<file path="config.mk">
export PLATFORM = ihp-sg13g2
export DESIGN_NAME = combined_counter_ctrl
export DESIGN_NICKNAME = d
export VERILOG_FILES = /design/src/rtl/combined_counter_ctrl.sv
export SDC_FILE = /design/constraint.sdc
export NUM_CORES = 1
export LEC_CHECK = 0
export BUFFER_PORTS_ARGS = -buffer_cell sg13g2_buf_2
export CORE_MARGIN = 25
export CORE_UTILIZATION = 50
export DETAILED_ROUTE_END_ITERATION = 10
export HOLD_SLACK_MARGIN = 0.06
export PLACE_DENSITY_LB_ADDON = 0.08
export SYNTH_ARGS = -nofsm -noshare
export SYNTH_HDL_FRONTEND = slang
export SYNTH_SLANG_ARGS = --single-unit
</file>
<file path="constraint.sdc">
create_clock -name clk -period 1.1 [get_ports clk]
set_input_delay 0.165 -clock clk [delete_from_list [all_inputs] [get_ports clk]]
set_output_delay 0.165 -clock clk [all_outputs]
set_load 0.05 [all_outputs]
</file>
<file path="src/rtl/combined_counter_ctrl.sv">
// combined_counter_ctrl: command-driven sequencer for a WIDTH-bit Johnson/ring
// shift counter. A command (mode, optional seed, step count) is accepted over a
// valid/ready handshake. The block then shifts the pattern exactly N times. It
// reports wrap-around of the start pattern and completion, and a run can be
// aborted.
//
// Handshake: a command transfers on a rising edge where cmd_valid & cmd_ready
// are both high. cmd_ready is high only in IDLE. Commands are not queued, so
// the host holds cmd_valid until the transfer. Fields are sampled only on that
// edge.
module combined_counter_ctrl #(
  parameter int WIDTH  = 5,
  parameter int STEP_W = 8
) (
  input  logic              clk,
  input  logic              rst,
  input  logic              cmd_valid,
  output logic              cmd_ready,
  input  logic              cmd_mode,
  input  logic              cmd_load,
  input  logic [WIDTH-1:0]  cmd_seed,
  input  logic [STEP_W-1:0] cmd_steps,
  input  logic              abort,
  output logic [WIDTH-1:0]  d,
  output logic              busy,
  output logic [STEP_W-1:0] steps_left,
  output logic              wrap,
  output logic              done,
  output logic              aborted,
  output logic [1:0]        state_dbg
);

  typedef enum logic [1:0] {
    S_IDLE = 2'd0,
    S_RUN  = 2'd1,
    S_DONE = 2'd2
  } state_t;

  state_t              state_q, state_n;
  logic [WIDTH-1:0]    d_q, d_n;
  logic [WIDTH-1:0]    start_q, start_n;
  logic [STEP_W-1:0]   steps_q, steps_n;
  logic                mode_q, mode_n;
  logic                wrap_q, wrap_n;
  logic                aborted_q, aborted_n;
  logic [WIDTH-1:0]    shifted;
  logic                accept;

  // One shift of the pattern: Johnson feeds back the inverted LSB, ring the LSB.
  function automatic logic [WIDTH-1:0] shift_fn(input logic m, input logic [WIDTH-1:0] v);
    if (m) return {v[0], v[WIDTH-1:1]};
    else   return {~v[0], v[WIDTH-1:1]};
  endfunction

  // State register.
  always_ff @(posedge clk or negedge rst) begin
    if (!rst) state_q <= S_IDLE;
    else      state_q <= state_n;
  end

  // Next-state and datapath next values; every target gets a default first.
  always_comb begin
    state_n   = state_q;
    d_n       = d_q;
    start_n   = start_q;
    steps_n   = steps_q;
    mode_n    = mode_q;
    wrap_n    = 1'b0;
    aborted_n = 1'b0;
    shifted   = shift_fn(mode_q, d_q);
    accept    = cmd_valid & (state_q == S_IDLE);
    case (state_q)
      S_IDLE: begin
        if (accept) begin
          mode_n  = cmd_mode;
          steps_n = cmd_steps;
          d_n     = cmd_load ? cmd_seed : d_q;
          start_n = cmd_load ? cmd_seed : d_q;
          state_n = (cmd_steps != '0) ? S_RUN : S_DONE;
        end
      end
      S_RUN: begin
        // Abort takes priority over the shift, including the final one.
        if (abort) begin
          steps_n   = '0;
          aborted_n = 1'b1;
          state_n   = S_DONE;
        end else begin
          d_n     = shifted;
          wrap_n  = (shifted == start_q);
          steps_n = (steps_q != '0) ? steps_q - STEP_W'(1) : '0;
          if (steps_q <= STEP_W'(1)) state_n = S_DONE;
        end
      end
      S_DONE: begin
        // aborted_n defaults to 0, so the flag clears on the way back to IDLE.
        steps_n = '0;
        state_n = S_IDLE;
      end
      default: begin
        steps_n = '0;
        state_n = S_IDLE;
      end
    endcase
  end

  // Datapath registers: pattern, start pattern, step count, mode and status flags.
  always_ff @(posedge clk or negedge rst) begin
    if (!rst) begin
      d_q       <= '0;
      start_q   <= '0;
      steps_q   <= '0;
      mode_q    <= 1'b0;
      wrap_q    <= 1'b0;
      aborted_q <= 1'b0;
    end else begin
      d_q       <= d_n;
      start_q   <= start_n;
      steps_q   <= steps_n;
      mode_q    <= mode_n;
      wrap_q    <= wrap_n;
      aborted_q <= aborted_n;
    end
  end

  assign cmd_ready  = (state_q == S_IDLE);
  assign busy       = (state_q != S_IDLE);
  assign done       = (state_q == S_DONE);
  assign d          = d_q;
  assign steps_left = steps_q;
  assign wrap       = wrap_q;
  assign aborted    = aborted_q;
  assign state_dbg  = state_q;

endmodule
</file>
==> flow_metrics.py, run 1 <==
metrics = {
    "global_routing": {
        "first_global_vias": 1284,
        "grt_use_total_pct": 5.37,
        "grt_pass1_wl_um": 8340,
        "grt_overflow_total": 0,
        "grt_max_degree": 9,
        "antenna_found_initial": 0,
    },
    "clock_network": {
        "cts.reportedPaths.clkPinSlew_ns": 0.08,
        "cts_root_buffer": "buf_2",
        "cts_tree": "done",
        "clock_latency_ns": 0.20,
        "postCtsSetupBuffers": 0,
        "post_cts_resized": 0,
        "cts_hold_buf": 0,
        "cts_buffer_depth": 2,
        "clock-sinks": 23,
        "htreeDepth": 2,
        "cts_buffers": 5,
    },
    "power_and_ir_drop": {
        "pwr-share-comb_pct": 48.9,
        "power.density_nw_per_um2": 1370,
        "ir_drop_mv": 16.3,
        "seqPwrFrac_pct": 43.7,
        "p_int_mw": 2.40,
        "p_leak_nw": 111,
        "power.switching_mw": 1.60,
        "clockPowerShare_pct": 7.4,
        "p_sw_share_pct": 39.9,
    },
    "worst_setup_path": {
        "crit_chain": "or4_1 -> nor4_2 -> nor2_1 -> nor4_1",
        "critical_path_arrival_ns": 1.09,
        "path_class": "reg2reg",
        "crit_path_end_kind": "flop",
        "cp_data_required_time_ns": 1.14,
        "path_delay_family": "simple AND/OR/NAND/NOR gates",
        "crit_path_start_kind": "flop",
        "cp_slowest_cell": "or4_1",
        "path_buf_inv": 0,
        "cp.depth": 4,
        "max_stage_delay_ns": 0.28,
        "worstPathMaxFanout": 5,
        "worst_r2r_path_depth": 4,
    },
    "route": {
        "drc": 0,
        "wl_metal2_um": 3010,
        "metal4WireLength_um": 63,
        "via_per_inst": 6.02,
        "wl_um": 5490,
        "postRouteAntennaNets": 0,
        "drt_first_iter_violations": 72,
        "via_count": 1289,
        "dr.pass1.iters": 4,
        "route.metal3.wl_um": 2400,
        "highest_layer": "Metal5",
        "routedWlPerCell_um": 25.6,
    },
    "synthesis": {
        "synthMuxAreaShare_pct": 2.33,
        "synth_comb_area_leader": "simple AND/OR/NAND/NOR gates",
        "synth-compound-area-share_pct": 17.5,
        "synth_ff_type": "dfrbpq_1",
        "yosys.cell_types.count": 34,
        "yosys_warnings": 1,
        "synth_top_area_share_pct": 46.8,
        "avgSynthCellArea_sq_um": 15.6,
        "yosys.area.top_type": "dfrbpq_1",
        "synthCells": 154,
        "synthXorXnorAreaFrac_pct": 3.61,
        "yosys.area_share.simple_pct": 25.3,
        "seq_area_frac_synth_pct": 46.8,
        "ys_top_cells_by_area": "dfrbpq_1 (47%), o21ai_1 (8.7%), nand2_1 (5.4%), a21oi_1 (4.1%), a22oi_1 (3.6%)",
        "synth_seq_cells": 23,
        "synth_top_cells_by_count": "dfrbpq_1 (23), o21ai_1 (23), nand2_1 (18)",
        "syn_nets": 173,
        "synth_area_sq_um": 2410,
    },
    "sta": {
        "setup_viol": 0,
        "drv_fanout": 0,
        "period_share_pct": 95.7,
        "hold_viol": 0,
        "tightest_slew_ns": 0.263,
        "finalCriticalPeriod_ns": 1.05,
        "fmaxAchievable_mhz": 950,
        "skew_ns": 0.0159,
        "max-slew-margin-rel_pct": 89.5,
        "drv_slew": 0,
        "tns_ns": 0,
        "rsz0062_at_grt": "false",
    },
    "layout": {
        "drive_gt1_share_pct": 25.7,
        "utilization_pct": 66.1,
        "diodes": 0,
        "final_area_sq_um": 2910,
        "layout.cells.non_filler": 214,
        "final_nets": 232,
        "syn_to_final_growth_pct": 20.9,
    },
    "floorplan": {
        "start_util_pct": 54.6,
        "tap_cells": 0,
        "die_x_um": 119,
        "die_h_um": 119,
        "num_rows": 17,
        "core_area_sq_um": 4410,
        "io_pins": 39,
        "die_area_sq_um": 14300,
    },
    "place": {
        "hpwlAfterDp_um": 4420,
        "place_congestion": 0.493,
        "io_buffers": 38,
        "dp.cells": 206,
        "placedInstanceArea_sq_um": 2840,
    },
    "status": {
        "status": "finished clean",
    },
    "min_path": {
        "hp-class": "in2reg",
        "min_path_cells": 2,
    },
    "flow_run": {
        "drv_cap": 0,
    },
}
==> cells by family (layout without fill, tap and decap cells) <==
| group | Yosys count | count (layout) |
|---|---|---|
| AOI/OAI and AO/OA | 44 | 44 |
| xor gates and xnor gates | 6 | 6 |
| buffers and inverters | 13 | 73 |
| DFF | 23 | 23 |
| muxes | 3 | 3 |
| and+or+nand+nor | 65 | 65 |
==> path summary, 6_finish.rpt <==
| path | to | from | slack [ns] |
|---|---|---|---|
| setup / recovery | state_dbg[1] | steps_left[4] | 0.05 |
| max in group asynchronous | start_q[0] | rst | 0.61 |
| hold / removal | mode_q | cmd_mode | 0.17 |
| setup reg to reg | state_dbg[1] | steps_left[4] | 0.05 |
| min in group asynchronous | start_q[2] | rst | 0.20 |
| hold reg to reg | start_q[4] | start_q[4] | 0.30 |
==> per-layer routing <==
layer   up-vias  global-route usage, %
Metal1      679                      -
Metal2      588                   13.5
Metal3       20                   8.55
Metal4        2                      0
Metal5        -                      0
==> placed cells by master (no fill, tap or decap), types with 2 or more instances in the layout <==
cell type	count
inv_1	9
buf_1	19
mux2_1	2
a22oi_1	8
a21oi_1	11
a21o_1	2
o21ai_1	23
nand3_1	2
or4_1	3
nand2_1	18
dfrbpq_1	21
dfrbpq_2	2
or3_1	2
nor2b_1	7
nand2b_1	5
buf_2	43
nor4_1	5
nor2_1	9
xnor2_1	4
xor2_1	2
nor3_1	3
==> registers in the layout (all words and copies together) (netlist names) <==
name and cells:
steps_left 8, d 5, start_q 5, state_dbg 2, aborted 1, mode_q 1, wrap 1
==> metrics by stage <==
| step | total power [mW] | worst slack (ns) | hold WS [ns] |
|---|---|---|---|
| floorplan | 3.18 | 0.0198 | 0.262 |
| global placement | 3.67 | 0.119 | 0.283 |
| detailed placement | 3.71 | 0.112 | 0.289 |
| CTS | 4.00 | 0.00855 | 0.169 |
| global route | 4.23 | 0.00325 | 0.153 |
| finish | 4.00 | 0.0478 | 0.171 |
==> worst register-to-register path, delay by kind of cell (launching register included) <==
kind             cells  stage delay, ns
DFF                  1            0.25
and+or+nand+nor      4            0.63
==> area by class of cell <==
class	instances	area [sq um]
Clock inverter	1	5.44
Sequential cell	23	1130
Fill cell	217	1500
Multi-Input combinational cell	118	1170
Inverter	9	61.7
Timing Repair Buffer	56	483
Clock buffer	7	59.9
==> power groups by stage <==
stage               Combinational, mW  Clock [mW]  Sequential, mW
finish                           1.96       0.295            1.75
global route                     2.11       0.340            1.78
CTS                              1.95       0.303            1.75
detailed placement               1.93           0            1.78
global placement                 1.91           0            1.76
floorplan                        1.02           0            2.16
No activity file was read; power rests on OpenSTA's default activity.
==> run 2, diff against run 1 <==
PLACE_DENSITY_LB_ADDON = 0.05   (was 0.08)
==> flow_metrics.py, run 2 (synthesis results as in run 1) <==
metrics = {
    "floorplan": {
        "start_util_pct": 54.6,
        "num_rows": 17,
        "core_area_sq_um": 4410,
        "die_x_um": 119,
        "die_h_um": 119,
        "die_area_sq_um": 14300,
        "io_pins": 39,
        "tap_cells": 0,
    },
    "sta": {
        "finalCriticalPeriod_ns": 1.02,
        "hold_viol": 0,
        "setup_viol": 0,
        "worst_hold_slack_ns": 0.158,
        "period_share_pct": 92.7,
        "tightest_slew_ns": 0.212,
        "tns_ns": 0,
        "max-slew-margin-rel_pct": 91.5,
        "drv_slew": 0,
        "fmaxAchievable_mhz": 980,
        "drv_fanout": 0,
        "rsz0062_at_grt": "false",
        "skew_ns": 0.0186,
    },
    "worst_setup_path": {
        "worstPathMaxFanout": 8,
        "crit_chain": "or2_2 -> inv_8 -> and2_2 -> o21ai_1 -> buf_2 -> a22oi_1",
        "cp_data_required_time_ns": 1.18,
        "path_class": "reg2reg",
        "crit_path_end_kind": "flop",
        "crit_path_start_kind": "flop",
        "crit_path_start": "state_dbg[1]",
        "cp_slowest_cell": "dfrbpq_2",
        "r2r_start": "state_dbg[1]",
        "critical_path_arrival_ns": 1.10,
        "max_stage_delay_ns": 0.22,
        "reg2reg_slack_ns": 0.08,
        "r2r-end": "d[2]",
        "crit_end": "d[2]",
        "worst_r2r_path_depth": 6,
    },
    "layout": {
        "final_cell_mix": "buf_2 (44), o21ai_1 (23), buf_1 (22)",
        "syn_to_final_growth_pct": 21.6,
        "drive_gt1_share_pct": 25.3,
        "final_common_cell": "buf_2",
        "num-fill-cells": 237,
        "final_area_sq_um": 2930,
        "seqCellArea_sq_um": 1130,
        "final_nets": 235,
        "largest_reg_flops": 8,
        "multi_input_area_sq_um": 1170,
        "utilization_pct": 66.4,
        "diodes": 0,
        "layout.cells.non_filler": 217,
    },
    "clock_network": {
        "clock-sinks": 23,
        "cts_buffers": 5,
        "cts_root_buffer": "buf_2",
        "htreeDepth": 2,
        "cts_hold_buf": 0,
        "cts_buffer_depth": 2,
        "cts.reportedPaths.clkPinSlew_ns": 0.08,
        "clock_latency_ns": 0.22,
        "cts_tree": "done",
    },
    "route": {
        "wl_um": 5520,
        "via_per_inst": 5.97,
        "routedWlPerCell_um": 25.4,
        "drt_first_iter_violations": 50,
        "via_count": 1295,
        "drc": 0,
        "postRouteAntennaNets": 0,
        "dr.pass1.iters": 4,
    },
    "global_routing": {
        "grt_max_degree": 9,
        "antenna_found_initial": 0,
        "grt_overflow_total": 0,
        "grt_pass1_wl_um": 9010,
        "first_global_vias": 1411,
        "grt_use_total_pct": 5.77,
    },
    "status": {
        "status": "finished clean",
    },
    "min_path": {
        "hp-class": "in2reg",
    },
    "place": {
        "placedInstanceArea_sq_um": 2860,
        "dp.cells": 208,
        "io_buffers": 38,
        "place_congestion": 0.498,
        "hpwlAfterDp_um": 4530,
    },
    "power_and_ir_drop": {
        "power.density_nw_per_um2": 1370,
        "p_leak_nw": 107,
        "ir_drop_mv": 10.7,
    },
    "flow_run": {
        "drv_cap": 0,
    },
}
==> run 2: cell types whose count changed in the layout (fill, tap and decap cells not counted), sizes merged <==
cell  change
buf       +3
==> run 2: where the power goes <==
group          total (mW)  switching (mW)  internal [mW]
clock               0.305           0.190          0.114
combinational        1.97            1.27          0.701
sequential           1.73           0.144           1.59
==> run 2: layer usage <==
metal	wire, um	vias to the layer above	GRT usage, %
Metal5	0	-	0
Metal4	74	0	0.0661
Metal3	2520	20	9.44
Metal2	2920	590	14.1
Metal1	-	685	-
==> run 2: per-stage QoR <==
| stage | total power [mW] | setup slack (ns) |
|---|---|---|
| after floorplan | 3.18 | 0.0198 |
| after global placement | 3.68 | 0.114 |
| after detailed placement | 3.72 | 0.0659 |
| after CTS | 4.02 | 0.0680 |
| after global routing | 4.27 | 0.00727 |
| final | 4.01 | 0.0799 |
==> run 2: area by class of cell <==
type                            count  area share (%)
Clock buffer                        7            2.04
Clock inverter                      1           0.186
Inverter                            9            2.11
Multi-Input combinational cell    118            40.1
Sequential cell                    23            38.6
Timing Repair Buffer               59            17.0
==> run 2: worst max-delay path, delay by kind of cell (launching register included) <==
| kind | cells | cell delay, ns |
|---|---|---|
| simple gates | 2 | 0.35 |
| flops | 1 | 0.22 |
| compound gates | 2 | 0.18 |
| buf+inv | 2 | 0.16 |
==> run 2: what timing repair did <==
item	CTS	global route
setup buffers	0	1
gates resized for setup	0	0
endpoints found under the setup margin	0	2
==> run 2: worst min-delay path by stage <==
| stage | from | endpoint | slack (ns) | cells past startpoint |
|---|---|---|---|---|
| 2_1_floorplan | rst | aborted | 0.26 | 0 |
| 3_3_place_gp | start_q[2] | start_q[2] | 0.28 | 2 |
| 3_5_place_dp | start_q[4] | start_q[4] | 0.29 | 2 |
| 4_1_cts | cmd_mode | mode_q | 0.15 | 2 |
| 5_1_grt | cmd_mode | mode_q | 0.13 | 2 |
| 6_report | cmd_mode | mode_q | 0.16 | 2 |
==> run 3, diff against run 2 <==
RECOVER_POWER = 25   (was not set)
==> flow_metrics.py, run 3 (synthesis results as in run 1) <==
metrics = {
    "status": {
        "status": "finished clean",
    },
    "layout": {
        "final_cell_mix": "buf_2 (43), o21ai_1 (23), buf_1 (23)",
        "multi_input_area_sq_um": 1170,
        "seqCellArea_sq_um": 1130,
        "drive_gt1_share_pct": 24.9,
        "syn_to_final_growth_pct": 21.5,
        "num-fill-cells": 238,
        "final_common_cell": "buf_2",
        "largest_reg_flops": 8,
        "diodes": 0,
        "final_nets": 235,
        "layout.cells.non_filler": 217,
    },
    "route": {
        "postRouteAntennaNets": 0,
        "via_per_inst": 5.96,
        "wl_um": 5520,
        "drt_first_iter_violations": 50,
        "routedWlPerCell_um": 25.4,
        "via_count": 1293,
        "drc": 0,
        "dr.pass1.iters": 4,
    },
    "worst_setup_path": {
        "r2r-end": "d[2]",
        "worst_r2r_path_depth": 6,
        "crit_path_end_kind": "flop",
        "cp_data_required_time_ns": 1.18,
        "path_class": "reg2reg",
        "critical_path_arrival_ns": 1.10,
        "crit_path_start": "state_dbg[1]",
        "crit_end": "d[2]",
        "r2r_start": "state_dbg[1]",
        "worstPathMaxFanout": 8,
        "crit_path_start_kind": "flop",
        "reg2reg_slack_ns": 0.08,
    },
    "global_routing": {
        "grt_max_degree": 9,
        "antenna_found_initial": 0,
        "first_global_vias": 1411,
        "grt_overflow_total": 0,
        "grt_use_total_pct": 5.77,
        "grt_pass1_wl_um": 9010,
    },
    "floorplan": {
        "start_util_pct": 54.6,
        "die_x_um": 119,
        "tap_cells": 0,
        "core_area_sq_um": 4410,
        "die_area_sq_um": 14300,
        "num_rows": 17,
        "io_pins": 39,
        "die_h_um": 119,
    },
    "clock_network": {
        "cts_buffer_depth": 2,
        "cts.reportedPaths.clkPinSlew_ns": 0.08,
        "cts_root_buffer": "buf_2",
        "cts_hold_buf": 0,
        "clock_latency_ns": 0.22,
        "htreeDepth": 2,
        "post_cts_resized": 0,
        "clock-sinks": 23,
        "cts_tree": "done",
        "cts_buffers": 5,
    },
    "sta": {
        "tightest_slew_ns": 0.217,
        "hold_viol": 0,
        "worst_slack_ns": 0.0799,
        "drv_fanout": 0,
        "rsz0062_at_grt": "false",
        "tns_ns": 0,
        "max-slew-margin-rel_pct": 91.3,
        "fmaxAchievable_mhz": 980,
        "skew_ns": 0.0186,
        "setup_viol": 0,
        "finalCriticalPeriod_ns": 1.02,
        "period_share_pct": 92.7,
        "drv_slew": 0,
    },
    "place": {
        "hpwlAfterDp_um": 4530,
        "io_buffers": 38,
        "dp.cells": 208,
        "place_congestion": 0.498,
        "pre_cts_ws_ns": 0.0659,
    },
    "min_path": {
        "hp-class": "in2reg",
    },
    "flow_run": {
        "drv_cap": 0,
    },
    "power_and_ir_drop": {
        "p_total_mw": 4.01,
        "p_leak_nw": 106,
        "power.density_nw_per_um2": 1370,
        "ir_drop_mv": 10.7,
    },
}
run 3: through the flow:
stage               cell area (sq um)  utilization (%)  hold WS, ns
detailed placement               2860             64.7        0.288
global route                     2930             66.4        0.132
CTS                              2920             66.2        0.151
global placement                 2860             64.7        0.281
floorplan                        2410                -        0.262
finish                           2930             66.4        0.158
run 3: repair_timing:
item,CTS,global route
hold endpoints to repair,0,0
setup buffers,0,1
setup endpoints to repair,0,2
run 3: worst min path at each step:
stage                from         end  slack [ns]  cells past startpoint
2_1_floorplan         rst     aborted        0.26                      0
3_3_place_gp   start_q[2]  start_q[2]        0.28                      2
3_5_place_dp   start_q[4]  start_q[4]        0.29                      2
4_1_cts          cmd_mode      mode_q        0.15                      2
5_1_grt          cmd_mode      mode_q        0.13                      2
6_report         cmd_mode      mode_q        0.16                      2
run 3: area by class of cell:
class,instances,area share [%]
Sequential cell,23,38.6
Inverter,9,2.11
Multi-Input combinational cell,118,40.1
Clock inverter,1,0.186
Timing Repair Buffer,59,17.0
Clock buffer,7,2.04
run 3: critical path, stage by stage, from the launching register on:
cell and delay, ns:
dfrbpq_2 0.22, or2_2 0.22, inv_8 0.05, and2_2 0.13, o21ai_1 0.08, buf_2 0.11
a22oi_1 0.10
run 3: power breakdown:
| group | internal, mW | total (mW) | switching, mW |
|---|---|---|---|
| registers | 1.59 | 1.73 | 0.144 |
| logic | 0.701 | 1.97 | 1.27 |
| clock network | 0.114 | 0.305 | 0.190 |
run 3: per-layer routing:
layer	wire length, um	GRT usage (%)
Metal4	71	0.0661
Metal2	2930	14.1
Metal5	0	0
Metal3	2520	9.44
